<file path="src/rtl/general_defines.sv">
// Shared widths and the reorder-buffer entry payload used across the core.
package general_defines;

    localparam int unsigned ROB_IDX_W       = 3;
    localparam int unsigned INSTR_MEM_IDX_W = 10;
    localparam int unsigned ARCH_REG_IDX_W  = 5;
    localparam int unsigned PHYS_REG_IDX_W  = 6;
    localparam int unsigned INT_DATA_W      = 32;

    typedef struct packed {
        logic [INSTR_MEM_IDX_W-1:0] pc;
        logic [ARCH_REG_IDX_W-1:0]  logical_rd;
        logic [PHYS_REG_IDX_W-1:0]  phys_rd;
        logic [PHYS_REG_IDX_W-1:0]  old_phys_rd;
        logic [INT_DATA_W-1:0]      result;
        logic [6:0]                 opcode;
        logic [2:0]                 funct3;
        logic [6:0]                 funct7;
        logic                       is_store;
        logic                       is_load;
        logic                       is_branch;
        logic                       pred_taken;
        logic [INSTR_MEM_IDX_W-1:0] pred_target;
        logic                       branch_taken;
        logic [INSTR_MEM_IDX_W-1:0] branch_target;
    } rob_entry_t;

endpackage

</file>
<file path="src/rtl/reorder_buffer.sv">
// Circular reorder buffer: in-order allocate, out-of-order writeback, in-order retire, full flush.
// Define ROB_WB_BYPASS_EN to forward a writeback that targets the head onto the head outputs in the same cycle.
module reorder_buffer
    import general_defines::*;
#(
    parameter int unsigned ROB_DEPTH = 1 << ROB_IDX_W
) (
    input  logic                       clk,
    input  logic                       rst,

    input  logic                       alloc_valid,
    output logic                       alloc_ready,
    output logic [ROB_IDX_W-1:0]       alloc_idx,
    input  logic [INSTR_MEM_IDX_W-1:0] alloc_pc,
    input  logic [ARCH_REG_IDX_W-1:0]  alloc_logical_rd,
    input  logic [PHYS_REG_IDX_W-1:0]  alloc_phys_rd,
    input  logic [PHYS_REG_IDX_W-1:0]  alloc_old_phys_rd,
    input  logic [6:0]                 alloc_opcode,
    input  logic [2:0]                 alloc_funct3,
    input  logic [6:0]                 alloc_funct7,
    input  logic                       alloc_is_store,
    input  logic                       alloc_is_load,
    input  logic                       alloc_is_branch,
    input  logic                       alloc_pred_taken,
    input  logic [INSTR_MEM_IDX_W-1:0] alloc_pred_target,

    input  logic                       wb_valid,
    input  logic [ROB_IDX_W-1:0]       wb_rob_idx,
    input  logic [INT_DATA_W-1:0]      wb_result,
    input  logic                       wb_branch_taken,
    input  logic [INSTR_MEM_IDX_W-1:0] wb_branch_target,

    output logic [ROB_IDX_W-1:0]       rob_head_idx,
    output logic                       rob_head_valid,
    output logic                       rob_head_done,
    output logic [INSTR_MEM_IDX_W-1:0] rob_head_pc,
    output logic [ARCH_REG_IDX_W-1:0]  rob_head_logical_rd,
    output logic [PHYS_REG_IDX_W-1:0]  rob_head_phys_rd,
    output logic [PHYS_REG_IDX_W-1:0]  rob_head_old_phys_rd,
    output logic [INT_DATA_W-1:0]      rob_head_result,
    output logic [6:0]                 rob_head_opcode,
    output logic [2:0]                 rob_head_funct3,
    output logic [6:0]                 rob_head_funct7,
    output logic                       rob_head_is_store,
    output logic                       rob_head_is_load,
    output logic                       rob_head_is_branch,
    output logic                       rob_head_pred_taken,
    output logic [INSTR_MEM_IDX_W-1:0] rob_head_pred_target,
    output logic                       rob_head_branch_taken,
    output logic [INSTR_MEM_IDX_W-1:0] rob_head_branch_target,

    input  logic                       rob_advance_head,
    input  logic                       flush_pipeline,

    output logic                       rob_full,
    output logic                       rob_empty,
    output logic [ROB_IDX_W:0]         rob_count
);

    localparam int unsigned CNT_W = ROB_IDX_W + 1;

    if (ROB_DEPTH != (1 << ROB_IDX_W)) begin : g_bad_depth
        $error("reorder_buffer: ROB_DEPTH must equal 2**ROB_IDX_W");
    end

    logic [ROB_IDX_W-1:0] head;
    logic [ROB_IDX_W-1:0] tail;
    logic [CNT_W-1:0]     count;
    logic [CNT_W-1:0]     count_nxt;
    logic [ROB_DEPTH-1:0] valid;
    logic [ROB_DEPTH-1:0] done;
    rob_entry_t           entries [ROB_DEPTH];

    logic       alloc_fire;
    logic       wb_fire;
    logic       retire_fire;
    logic       wb_hits_head;
    rob_entry_t alloc_entry;
    rob_entry_t head_view;

    assign rob_full       = (count == CNT_W'(ROB_DEPTH));
    assign rob_empty      = (count == '0);
    assign rob_count      = count;
    assign alloc_ready    = !rob_full;
    assign alloc_idx      = tail;
    assign rob_head_idx   = head;
    assign rob_head_valid = !rob_empty;

    assign alloc_fire  = alloc_valid && alloc_ready;
    assign retire_fire = rob_advance_head && rob_head_valid;
    // Allocation owns the tail slot if a writeback illegally aims at it.
    assign wb_fire     = wb_valid && valid[wb_rob_idx] && !(alloc_fire && (wb_rob_idx == tail));

    always_comb begin
        alloc_entry               = '0;
        alloc_entry.pc            = alloc_pc;
        alloc_entry.logical_rd    = alloc_logical_rd;
        alloc_entry.phys_rd       = alloc_phys_rd;
        alloc_entry.old_phys_rd   = alloc_old_phys_rd;
        alloc_entry.opcode        = alloc_opcode;
        alloc_entry.funct3        = alloc_funct3;
        alloc_entry.funct7        = alloc_funct7;
        alloc_entry.is_store      = alloc_is_store;
        alloc_entry.is_load       = alloc_is_load;
        alloc_entry.is_branch     = alloc_is_branch;
        alloc_entry.pred_taken    = alloc_pred_taken;
        alloc_entry.pred_target   = alloc_pred_target;
    end

    always_comb begin
        count_nxt = count;
        case ({alloc_fire, retire_fire})
            2'b10:   count_nxt = count + CNT_W'(1);
            2'b01:   count_nxt = count - CNT_W'(1);
            default: count_nxt = count;
        endcase
    end

    // Control state; flush shares the reset path so it beats alloc, writeback and retire.
    always_ff @(posedge clk) begin
        if (rst || flush_pipeline) begin
            head  <= '0;
            tail  <= '0;
            count <= '0;
            valid <= '0;
            done  <= '0;
        end else begin
            if (alloc_fire) begin
                valid[tail] <= 1'b1;
                done[tail]  <= 1'b0;
                tail        <= tail + ROB_IDX_W'(1);
            end
            if (wb_fire) begin
                done[wb_rob_idx] <= 1'b1;
            end
            if (retire_fire) begin
                valid[head] <= 1'b0;
                head        <= head + ROB_IDX_W'(1);
            end
            count <= count_nxt;
        end
    end

    // Payload storage is not reset; every read is gated by valid.
    always_ff @(posedge clk) begin
        if (alloc_fire) begin
            entries[tail] <= alloc_entry;
        end
        if (wb_fire) begin
            entries[wb_rob_idx].result        <= wb_result;
            entries[wb_rob_idx].branch_taken  <= wb_branch_taken;
            entries[wb_rob_idx].branch_target <= wb_branch_target;
        end
    end

`ifdef ROB_WB_BYPASS_EN
    assign wb_hits_head = wb_valid && rob_head_valid && valid[head] && (wb_rob_idx == head);
`else
    assign wb_hits_head = 1'b0;
`endif

    assign head_view = rob_head_valid ? entries[head] : '0;

    assign rob_head_done          = rob_head_valid && (done[head] || wb_hits_head);
    assign rob_head_pc            = head_view.pc;
    assign rob_head_logical_rd    = head_view.logical_rd;
    assign rob_head_phys_rd       = head_view.phys_rd;
    assign rob_head_old_phys_rd   = head_view.old_phys_rd;
    assign rob_head_result        = wb_hits_head ? wb_result        : head_view.result;
    assign rob_head_opcode        = head_view.opcode;
    assign rob_head_funct3        = head_view.funct3;
    assign rob_head_funct7        = head_view.funct7;
    assign rob_head_is_store      = head_view.is_store;
    assign rob_head_is_load       = head_view.is_load;
    assign rob_head_is_branch     = head_view.is_branch;
    assign rob_head_pred_taken    = head_view.pred_taken;
    assign rob_head_pred_target   = head_view.pred_target;
    assign rob_head_branch_taken  = wb_hits_head ? wb_branch_taken  : head_view.branch_taken;
    assign rob_head_branch_target = wb_hits_head ? wb_branch_target : head_view.branch_target;

endmodule

</file>
<file path="config.mk">
export PLATFORM = asap7
export DESIGN_NAME = reorder_buffer
export DESIGN_NICKNAME = d
export VERILOG_FILES = /design/src/rtl/general_defines.sv /design/src/rtl/reorder_buffer.sv
export SDC_FILE = /design/constraint.sdc
export NUM_CORES = 1
export LEC_CHECK = 0
export BUFFER_PORTS_ARGS = -buffer_cell BUFx2_ASAP7_75t_R
export CAP_MARGIN = 20
export CORE_ASPECT_RATIO = 1.5
export CORE_MARGIN = 2
export CORE_UTILIZATION = 30
export CORNER = BC
export DETAILED_ROUTE_END_ITERATION = 12
export GPL_TIMING_DRIVEN = 0
export PLACE_DENSITY = 0.44
export SLEW_MARGIN = 20
export SYNTH_ARGS = -nofsm -noshare
export SYNTH_HDL_FRONTEND = slang
export SYNTH_SLANG_ARGS = --single-unit
</file>
<file path="constraint.sdc">
# times in ps, capacitances in fF
create_clock -name clk -period 585 [get_ports clk]
set_input_delay 29.25 -clock clk [delete_from_list [all_inputs] [get_ports clk]]
set_output_delay 29.25 -clock clk [all_outputs]
set_load 1 [all_outputs]
</file>
---- Word-level counts from Yosys, hierarchy flattened ----
Memory sizes are Yosys's and may differ from the RTL's. A register that Yosys moved wholly into a read port is not among the register bits.
Index checks and enable logic that the tools add are counted.
W data, S select, Z words.
cells by class
  $add $sub $neg .......................... 4
  multiply operators ...................... 0
  divide/modulo/power cells ............... 0
  magnitude comparators ................... 6
  equality and inequality tests ........... 4
  shift-type cells ........................ 0
  muxes and demuxes ....................... 24
  bitwise operators ....................... 6
  reductions and logical operators ........ 15
operators by type and width
  operator               count
  $mux W101              1
  $mux W8                6
  $and A8 B8 Y8          2
  $not A8 Y8             2
  $or A8 B8 Y8           2
  $lt A3 B4 Y1 const B   3
  $demux W1 S3           3
  $ge A3 B1 Y1 const B   3
  $logic_and A1 B1 Y1    9
  $mux W1                9
  $pmux W4 S2            1
  $add A3 B1 Y3 const B  2
  $bmux W1 S3            2
  $mux W3                2
  $add A4 B1 Y4 const B  1
  $eq A4 B4 Y1 const B   1
  $logic_not A4 Y1       1
  $sub A4 B1 Y4 const B  1
  $eq A3 B3 Y1           1
  $logic_not A1 Y1       3
  $eq A2 B1 Y1 const B   1
  $eq A2 B2 Y1 const B   1
  $reduce_bool A2 Y1     1
  $logic_or A1 B1 Y1     1
word-level totals
  register bits after elaboration ......... 26
  latch bits .............................. 0
  bits in writable memories ............... 808
  bits in read-only memories .............. 0
  bits of input ports ..................... 110
  output and inout port bits .............. 116
  memories kept ........................... 1
memories
  memory   depth  bits a word  rd ports  clocked after Yosys merged registers in  wr ports  RTL line              RTL
  entries  8      101          1         1                                        2         reorder_buffer.sv:72  rob_entry_t entries [ROB_DEPTH];

---- Logic depth before layout (Yosys ltp) ----
Gate-level depths: netlist of the first run.
  word-level depth ........................ 10
  mapped depth ............................ 10

---- Least setup slack after synthesis of the first run ----
OpenSTA, ideal clock, no wires.
  path type ............................... flip-flop to flip-flop
  start point ............................. register count[3], in the netlist rob_count[3]
  end point ............................... register count[2], in the netlist rob_count[2]
  library setup time ...................... 15.1 ps
  arrival ................................. 207.7 ps
  required time ........................... 569.9 ps
  path slack .............................. 362.2 ps
  cell stages (with the launch flop) ...... 11
  path buffers ............................ 2
  period minus slack after synthesis ...... 222.8 ps
  cell sequence ........................... DFFHQNx1 BUFx2 AND4x2 OR2x2 BUFx3 NOR2x1 FAx1 INVx1 OA211x2 NOR3x1 OA21x2
on the way
  word-level cells in the longest chain between the ends .. 5
  elaborated cells between the ends (all ways) .. 10
  those cells by class .................... 3 x eq/ne; 1 x mux; 6 x reduce/logical
ends and longest elaborated chain
  item                                                      RTL line               RTL
  start, declared                                           reorder_buffer.sv:68   logic [CNT_W-1:0] count;
  start signal, assigned                                    reorder_buffer.sv:140  count <= count_nxt;
  $logic_not A4 Y1 (*)                                      reorder_buffer.sv:82   assign rob_empty = (count == '0);
  via rob_empty                                             reorder_buffer.sv:56   output logic rob_empty,
  $logic_not A1 Y1 (*)                                      reorder_buffer.sv:87   assign rob_head_valid = !rob_empty;
  $logic_and A1 B1 Y1 (*)                                   reorder_buffer.sv:90   assign retire_fire = rob_advance_head && rob_head_valid;
  $eq A2 B1 Y1 / $eq A2 B2 Y1 (equally long branches)       reorder_buffer.sv:112  case ({alloc_fire, retire_fire})
  $pmux W4 S2 / $reduce_bool A2 Y1 (equally long branches)  --
Mark *: on every way through the listed nets, which the timed path passes. The rest lies on a longest branch.
A chain may end at the register's enable or synchronous reset.

==> flow_summary.yaml, run 1 <==
floorplan:
  die_y_um: 57.9
  die_w_um: 40.0
  core_area_sq_um: 1930
  row_count: 199
  die_area_sq_um: 2310
  start_util_pct: 30.2
  design.portCount: 226
logic_synthesis:
  synth_seq_cells: 837
  yosysSeqAreaShare_pct: 42.0
  ys_types: 30
  synthesis.area_sq_um: 582
  syn_nets: 4636
  synth_warnings: 1
  syn-instance-count: 4525
  syn_area_per_cell_sq_um: 0.129
sta:
  postLayoutSetupSlackWorst_ps: 209
  period_share_pct: 64.2
  post-route-min-period_ps: 376
  tightestPinTransition_ps: 83.4
  report.final.setup_viol: 0
  rsz0062_at_grt: "false"
  tns_ps: 0
  max_freq_mhz: 2660
  slew_headroom_pct: 73.9
  skew_ps: 12.3
  slew_viol_final: 0
  hold_viol_final: 0
global_routing:
  grt_pass1_wl_mm: 27.0
  gr-total-overflow: 0
  track_usage_pct: 9.80
  grt_max_degree: 25
  grt_pass1_vias: 38800
clock_network:
  cts_hold_buf: 496
  cts.path.max_buffers: 3
  clock-root-buffer: "BUFx16f"
  clkTransAtPathRegs_ps: 17
  htree_levels: 2
  cts_tree: "built"
  clk_latency_ps: 78
  cts.sinks: 837
  cts_setup_buffers: 0
  numCtsBuffers: 45
  cts_resized: 0
pwr:
  power_switching_uw: 1350
  leakage_uw: 0.483
  p_comb_share_pct: 15.1
  seqPwrFrac_pct: 48.3
  internal_power_uw: 4190
  clkPwrFrac_pct: 36.5
  swShare_pct: 24.4
  cellPowerDensity_nw_per_um2: 8230
  peakVddDrop_mv: 3.52
setup_path:
  startpoint_type: "register"
  cpMostUsedCell: "BUFx2"
  timing.rr.start: "rob_count[1]"
  path_cells: "BUFx3, BUFx2, BUFx2, BUFx2, OA211x2, OR3x1, AND3x1, BUFx2"
  cp_num_buf_inv: 5
  crit_path_max_incr_delay_ps: 42
  crit_required_ps: 556
  cp_slowest_cell: "BUFx2"
  timing.rr.end: "entries[0][46]"
  critPathKind: "reg2out"
  critPathArrivalTime_ps: 346
  r2r_cells: 9
  cp_max_fo: 10
  rrSetupSlack_ps: 310
  critical-path-top-delay-family: "buffers and inverters"
  end_kind: "primary output"
finish:
  fin_nets: 5402
  final_common_cell: "BUFx2"
  areaGrowthSynthToFinish_pct: 15.8
  fin_cells: 5823
  stdcell_area_sq_um: 674
  layout-drive-gt1-share_pct: 37.7
  antennaDiodeCount: 0
  final_cell_mix: "BUFx2, DFFHQNx1, NOR2x1"
  fillCellCount: 9543
placed_design:
  place_ws_ps: 298
  hpwl_mm: 14.1
  dp.cells: 5246
  port_buffers: 223
  routabilityCongestion: 0.570
  placed_cell_area_sq_um: 613
drt:
  drtIter0Drc: 714
  vias: 43700
  drt.antenna.violating_nets: 0
  post_drt_wl_per_cell_um: 3.37
  routed_via_density: 7.50
  routed_wl_mm: 19.6
  dr.pass1.iters: 5
  drc: 0
worst_hold_path:
  hold_path_class: "in2reg"
  hold_depth: 5
  min_to: "entries[2][64]"
  hold_start: "wb_result[22]"
status:
  status: "completed"
run:
  cap_violations: 0
## worst max path at each step
stage                                endpoint  cells past startpoint
floorplan                        rob_count[2]                     10
global placement    rob_head_branch_target[2]                      8
detailed placement  rob_head_branch_target[2]                      8
CTS                 rob_head_branch_target[2]                      8
global route        rob_head_branch_target[6]                      8
finish              rob_head_branch_target[6]                      8
## metal layers
layer	up-vias	track usage, %	routed length, um
M4	220	1.99	1220
M1	16700	-	-
M5	2	1.43	400
M6	0	0	0
M2	25000	21.5	7710
M3	1803	22.1	10300
M7	-	0	0
## synth_stat cells (all sizes together)
cell,n,area share (%)
XNOR2,5,0.14
BUF,407,6.8
AOI21,2,0.040
NOR3,1,0.028
OR4,10,0.18
OR2,4,0.060
AO221,1,0.025
OA21,358,6.3
OR3,209,3.1
AO211,8,0.32
AND5,1,0.020
OAI21,345,6.9
AND3,111,1.7
OA211,418,8.4
FA,1,0.035
AND2,7,0.11
NAND3,1,0.050
XOR2,3,0.090
AND4,5,0.090
NOR2,476,7.2
AO21,466,7.0
NAND2,412,6.2
INV,437,3.3
DFFHQN,837,42
## tightest hold or removal path: stages
cell and delay (ps):
BUFx2 10, BUFx2 12, BUFx2 13, BUFx2 19, OA21x2 18
## stage by stage
step | utilization (%) | power (uW) | hold slack (ps)
after floorplan | - | 3370 | 32.8
after global placement | 31.8 | 3500 | 45.9
after detailed placement | 31.8 | 3510 | 46.0
after CTS | 35.0 | 5570 | 0.168
after global routing | 35.0 | 5680 | 7.24
final | 35.0 | 5540 | 15.3
## final cells by class
cell class                      instances  area (sq um)  share of cell area [%]
Multi-Input combinational cell       2844           279                    41.4
Sequential cell                       837           244                    36.2
Timing Repair Buffer                  719          52.4                    7.78
Buffer                                407          39.7                    5.90
Clock buffer                           74          23.4                    3.48
Inverter                              437          19.1                    2.84
Tap cell                              498          14.5                    2.16
Clock inverter                          7          1.53                   0.227
## power groups by stage
stage | sequential [uW] | combinational (uW) | clock [uW]
2_1_floorplan | 2740 | 625 | 0
3_3_place_gp | 2750 | 750 | 0
3_5_place_dp | 2750 | 753 | 0
4_1_cts | 2680 | 841 | 2050
5_1_grt | 2690 | 881 | 2110
6_report | 2680 | 839 | 2030
## flip-flops by register name, indices dropped and copies added, names as in the netlist, named ones only
signal,count
entries,808
done,8
rob_head_idx,3
rob_count,4
valid,8
alloc_idx,3
## cell families after synthesis
family	share of synthesized area (%)
DFF	42.0
AOI/OAI and AO/OA	29.0
xor gates and xnor gates	0.228
and+or+nand+nor	18.7
adders and majority gates	0.0351
buffers and inverters	10.1
Note: power is estimated with default switching activity, not from simulation.
==> run 2, diff against run 1 <==
ABC_AREA = 1   (was not set)
clock period = 365 ps   (was 585 ps; I/O delays follow)
==> run 2 against run 1 <==
Compared with the run above:
- non-clock buffer count decreased by 19
- critical endpoint is now rob_head_old_phys_rd[2]
- register-to-register slack lost 270 ps
- flip-flop and latch count is the same
- clock power grew 59%
- first-iteration DRC count down 17%
- global-route usage decreased by 0.30 points
- via count shrank 3.9%
- largest power group unchanged
- synthesized cell count fell by 7.1%
- sequential share of layout area grew 0.37 points
- cell area shrank 1.0%
- combinational power increased by 43%
==> flow_summary.yaml, run 2 <==
pwr:
  cellPowerDensity_nw_per_um2: 13000
  peakVddDrop_mv: 5.41
  leakage_uw: 0.452
  power.total_uw: 8640
setup_path:
  cp_num_buf_inv: 4
  critPathKind: "reg2out"
  path_cells: "INVx1, BUFx3, BUFx2, AO21x1, AO21x1, AO21x1, AOI21x1, BUFx2"
  startpoint_type: "register"
  critical-path-top-delay-family: "buffers and inverters"
  cp_max_fo: 10
  cp_slowest_cell: "DFFHQNx1"
  crit_required_ps: 347
  crit_path_max_incr_delay_ps: 55
  end_kind: "primary output"
  critPathArrivalTime_ps: 329
  cpMostUsedCell: "AO21x1"
floorplan:
  start_util_pct: 30.2
  core_area_sq_um: 1910
  row_count: 198
  design.portCount: 226
  die_w_um: 39.9
  die_area_sq_um: 2300
  die_y_um: 57.8
finish:
  seq_area_sq_um: 244
  reg_top3: "entries (808), done (8), valid (8)"
  multiInputGateArea_sq_um: 299
  final_cell_mix: "AO21x1, BUFx2, DFFHQNx1"
  final_common_cell: "AO21x1"
  layout-drive-gt1-share_pct: 32.7
  areaGrowthSynthToFinish_pct: 15.2
  antennaDiodeCount: 0
  fin_util_pct: 34.8
  fin_cells: 5455
  largest-register: "entries"
  largest_register_ffs: 808
  fin_nets: 5035
  fillCellCount: 9326
sta:
  tns_ps: 0
  rsz0062_at_grt: "false"
  period_share_pct: 95.1
  tightestPinTransition_ps: 104
  holdWs_ps: 13.2
  hold_viol_final: 0
  max_freq_mhz: 2880
  post-route-min-period_ps: 347
  slew_viol_final: 0
  report.final.setup_viol: 0
  skew_ps: 9.02
  slew_headroom_pct: 67.4
clock_network:
  clock-root-buffer: "BUFx16f"
  cts_tree: "built"
  numCtsBuffers: 44
  clk_latency_ps: 75
  htree_levels: 2
  clkTransAtPathRegs_ps: 20
  cts.path.max_buffers: 3
  cts.sinks: 837
logic_synthesis:
  ys_types: 25
  syn-instance-count: 4203
  yosys-top-cells-count: "AO21x1, DFFHQNx1, NAND2x1"
  synthesis.area_sq_um: 579
  synthArstFlopShare_pct: 0
  synth.top_cell.area_share_pct: 42.2
  yosysSeqAreaShare_pct: 42.2
  synthFlopType: "DFFHQNx1"
  synth_area_leader_cell: "DFFHQNx1"
  post-synth-top-count-cell: "AO21x1"
  synth.area.top_cells: "DFFHQNx1, AO21x1, NAND3x1"
  synth_warnings: 1
  syn_nets: 4314
  synth_seq_cells: 837
  syn_area_per_cell_sq_um: 0.138
drt:
  routed_wl_mm: 18.8
  drtIter0Drc: 594
  routed_via_density: 7.69
  drt.antenna.violating_nets: 0
  post_drt_wl_per_cell_um: 3.44
  dr.pass1.iters: 4
  vias: 42000
  drc: 0
placed_design:
  routabilityCongestion: 0.569
  hpwl_mm: 13.7
  port_buffers: 179
  dp.cells: 4878
global_routing:
  gr-total-overflow: 0
  track_usage_pct: 9.50
  grt_pass1_wl_mm: 26.2
  grt_max_degree: 25
  grt_pass1_vias: 38500
status:
  status: "completed"
worst_hold_path:
  hold_path_class: "in2reg"
run:
  cap_violations: 0
==> run 2: changes by cell type in the layout (fill, tap and decap cells not counted), sizes merged, moves of 20 or more <==
cell   delta
OA21     +57
NAND2    +24
AOI21   +116
AND3     -94
BUF      -20
OR3     -209
OA211   -418
NOR2    -386
AO21    +615
NAND3   +344
INV     -386
==> run 2: layout make-up <==
class / instances / area share [%]
Clock inverter: 8 / 0.118
Multi-Input combinational cell: 2887 / 44.9
Tap cell: 496 / 2.17
Sequential cell: 837 / 36.6
Inverter: 47 / 0.315
Timing Repair Buffer: 675 / 7.38
Buffer: 432 / 4.99
Clock buffer: 73 / 3.52
==> run 2: kinds of logic after synthesis <==
| logic type | share of synthesized area (%) |
|---|---|
| adders and majority gates | 0.0353 |
| and+or+nand+nor | 18.0 |
| DFF | 42.2 |
| buffers and inverters | 6.10 |
| xor gates and xnor gates | 0.166 |
| AOI/OAI and AO/OA | 33.6 |
==> run 2: power breakdown <==
| group | total (uW) | switching [uW] | leakage [uW] | internal (uW) |
|---|---|---|---|---|
| clock | 3220 | 1320 | 0.0243 | 1900 |
| sequential | 4220 | 236 | 0.114 | 3980 |
| combinational | 1200 | 593 | 0.314 | 603 |
| total | 8640 | 2150 | 0.452 | 6490 |
==> run 2: per-layer routing <==
| layer | GRT usage (%) | up-vias | routed length, um |
|---|---|---|---|
| M1 | - | 16000 | - |
| M2 | 20.0 | 24200 | 7080 |
| M3 | 22.2 | 1500 | 10300 |
| M4 | 1.67 | 254 | 967 |
| M5 | 1.48 | 0 | 423 |
| M6 | 0 | 0 | 0 |
| M7 | 0 | - | 0 |
==> run 2: final timing paths <==
kind	slack, ps	from	end	depth (start not counted)
worst max-delay path	18	register	rob_head_old_phys_rd[2]	8
worst min-delay path	13	wb_result[9]	entries[6][51]	6
worst max register to register	44	rob_count[1]	entries[6][70]	9
worst min register to register	34	entries[7][66]	entries[7][66]	1
==> run 2: metrics by stage <==
step                setup WS (ps)  area, sq um
floorplan                     128          579
detailed placement           53.9          606
global route                0.902          667
CTS                          2.28          667
finish                       18.0          667
global placement             55.5          606
==> run 2: worst reg2reg max path: stages, from the launching register on <==
cell      delay, ps
DFFHQNx1         50
NAND2x1          16
OAI21x1          46
NOR2x2           39
NAND2x1          18
BUFx3            27
OAI21x1          40
BUFx3            45
OAI21x1          18
BUFx2            14
==> run 2: what timing repair did <==
item	in CTS	in global routing
setup endpoints to repair	78	2
setup buffers	0	0
gates cloned	0	0
hold endpoints to repair	825	0
gates resized for setup	6	1
hold buffers	496	0
==> run 3, diff against run 2 <==
ABC_AREA = not set   (was 1)
CORE_ASPECT_RATIO = not set   (was 1.5)
==> run 3 against run 2 <==
Compared with the run above:
- sequential share of layout area shrank 0.53 points
- utilization grew 0.35 points
- cell count grew 5.9%
- flip-flop and latch count is the same
- global-route usage is 0.19 points higher
- critical path depth stayed put
- hold slack worse by 0.75 ps
- die area is 0.17% higher
- first-iteration DRC count is 39% higher
- count of clock-buffer cells in the layout increased by 12
==> flow_summary.yaml, run 3 (synthesis gave the netlist of run 1 again) <==
worst_hold_path:
  hold_start: "alloc_pred_target[6]"
  min_to: "entries[7][17]"
  hold_path_class: "in2reg"
  hold_depth: 6
finish:
  antennaDiodeCount: 0
  areaGrowthSynthToFinish_pct: 16.3
  final_common_cell: "BUFx2"
  final_cell_mix: "BUFx2, DFFHQNx1, NOR2x1"
  largest_register_ffs: 808
  multiInputGateArea_sq_um: 279
  seq_area_sq_um: 244
  reg_top3: "entries (808), done (8), valid (8)"
  fillCellCount: 9748
  fin_nets: 5447
  largest-register: "entries"
  layout-drive-gt1-share_pct: 38.3
pwr:
  clkPwrFrac_pct: 38.4
  cellPowerDensity_nw_per_um2: 13600
  seqPwrFrac_pct: 46.8
  swShare_pct: 23.7
  peakVddDrop_mv: 5.17
  leakage_uw: 0.489
  power_switching_uw: 2170
  internal_power_uw: 7010
  p_comb_share_pct: 14.8
floorplan:
  start_util_pct: 30.3
  die_w_um: 48.0
  core_area_sq_um: 1920
  row_count: 162
  die_y_um: 48.0
  design.portCount: 226
  die_area_sq_um: 2310
global_routing:
  gr-total-overflow: 0
  track_usage_pct: 9.69
  grt_pass1_vias: 38800
  grtUsagem3_pct: 19.2
  gr-max-usage-layer: "M2"
  m2_usage_pct: 24.5
  use_m4_pct: 2.19
  grt_pass1_wl_mm: 26.7
  grt_max_degree: 22
drt:
  drtIter0Drc: 823
  routed_wl_mm: 19.4
  routed_via_density: 7.66
  dr.pass1.iters: 4
  route.m4.wl_mm: 1.17
  post_drt_wl_per_cell_um: 3.35
  drc: 0
  wl_m3_mm: 9.00
  wl_m2_mm: 8.88
  drt.antenna.violating_nets: 0
  vias: 44300
clock_network:
  clk_latency_ps: 75
  numCtsBuffers: 49
  cts.sinks: 837
  htree_levels: 2
  clock-root-buffer: "BUFx16f"
  clkTransAtPathRegs_ps: 17
  cts_tree: "built"
  cts.path.max_buffers: 3
setup_path:
  cp_slowest_cell: "DFFHQNx1"
  startpoint_type: "register"
  critPathKind: "reg2out"
  path_cells: "BUFx3, BUFx2, BUFx6f, BUFx2, OA211x2, OR3x1, AND3x1, BUFx2"
  r2r_cells: 9
  rrSetupSlack_ps: 83
  crit_required_ps: 347
  timing.rr.end: "entries[4][61]"
  crit_path_max_incr_delay_ps: 40
  timing.rr.start: "rob_count[1]"
  critPathArrivalTime_ps: 331
  cpMostUsedCell: "BUFx2"
  end_kind: "primary output"
  cp_max_fo: 10
sta:
  tns_ps: 0
  period_share_pct: 95.7
  skew_ps: 7.71
  report.final.setup_viol: 0
  hold_viol_final: 0
  tightestPinTransition_ps: 102
  max_freq_mhz: 2860
  holdWs_ps: 12.4
  post-route-min-period_ps: 349
  slew_headroom_pct: 68.2
  slew_viol_final: 0
  rsz0062_at_grt: "false"
placed_design:
  port_buffers: 223
  routabilityCongestion: 0.580
  hpwl_mm: 13.8
run:
  cap_violations: 0
status:
  status: "completed"
run 3: cell count changes in the layout (fill, tap and decap cells not counted), sizes merged, moves of 8 or more:
| cell | previous run | this run |
|---|---|---|
| OAI21 | 361 | 345 |
| NAND3 | 345 | 1 |
| BUF | 1180 | 1252 |
| NOR2 | 90 | 476 |
| OA211 | 0 | 418 |
| AO211 | 0 | 8 |
| NAND2 | 436 | 412 |
| OA21 | 415 | 358 |
| INV | 55 | 440 |
| OR4 | 2 | 10 |
| AND3 | 17 | 111 |
| OR3 | 0 | 209 |
| AO21 | 1081 | 466 |
| AOI21 | 118 | 2 |
run 3: power groups by stage:
| stage | registers, uW | clock network (uW) | logic [uW] |
|---|---|---|---|
| after floorplan | 4390 | 0 | 1000 |
| after global placement | 4410 | 0 | 1200 |
| after detailed placement | 4410 | 0 | 1210 |
| after CTS | 4300 | 3570 | 1360 |
| after global routing | 4310 | 3670 | 1430 |
| final | 4300 | 3530 | 1360 |
run 3: worst max-delay path, delay by kind of cell (launching register included):
kind | cells | cell delay, ps
buffers and inverters | 5 | 129
flip-flops | 1 | 40
AO/OA/AOI/OAI | 1 | 27
AND/OR/NAND/NOR | 2 | 42
run 3: what timing repair did:
action	4_1_cts	5_1_grt
gates resized for setup	12	0
endpoints found under the setup margin	99	0
setup buffers	0	0
hold buffers	537	0
hold endpoints to repair	836	0
run 3: routing by layer:
layer | part of all wire, % | vias up
M4 | 6.0 | 213
M6 | 0 | 0
M3 | 46 | 1746
M5 | 1.8 | 0
M7 | 0 | -
M2 | 46 | 25500
M1 | - | 16800
run 3: final cells by class:
cell class                 instances  share of cell area (%)
timing repair buffer             760                    8.19
tap                              406                    1.75
clock inverter                     3                  0.0496
clock buffer                      85                    4.01
sequential                       837                    36.1
inverter                         437                    2.83
multi-input combinational       2844                    41.2
buffer                           407                    5.90
run 3: worst max-delay path by stage:
stage	startpoint	to	slack, ps	depth (start not counted)
CTS	register	rob_head_branch_target[4]	0.6	8
detailed placement	register	rob_head_branch_taken	69	8
finish	register	rob_head_phys_rd[2]	16	8
floorplan	rob_count[3]	rob_count[2]	142	10
global placement	register	rob_head_branch_taken	68	8
global route	register	rob_head_branch_target[4]	1	8
run 3: stage by stage:
stage | power, uW | utilization, % | setup slack (ps) | instance area (sq um) | cells
2_1_floorplan | 5400 | - | 142 | 582 | 4525
3_3_place_gp | 5620 | 31.7 | 68.0 | 610 | 5154
3_5_place_dp | 5620 | 31.7 | 69.3 | 610 | 5154
4_1_cts | 9230 | 35.2 | 0.579 | 677 | 5779
5_1_grt | 9400 | 35.2 | 1.11 | 677 | 5779
6_report | 9180 | 35.2 | 15.5 | 677 | 5779
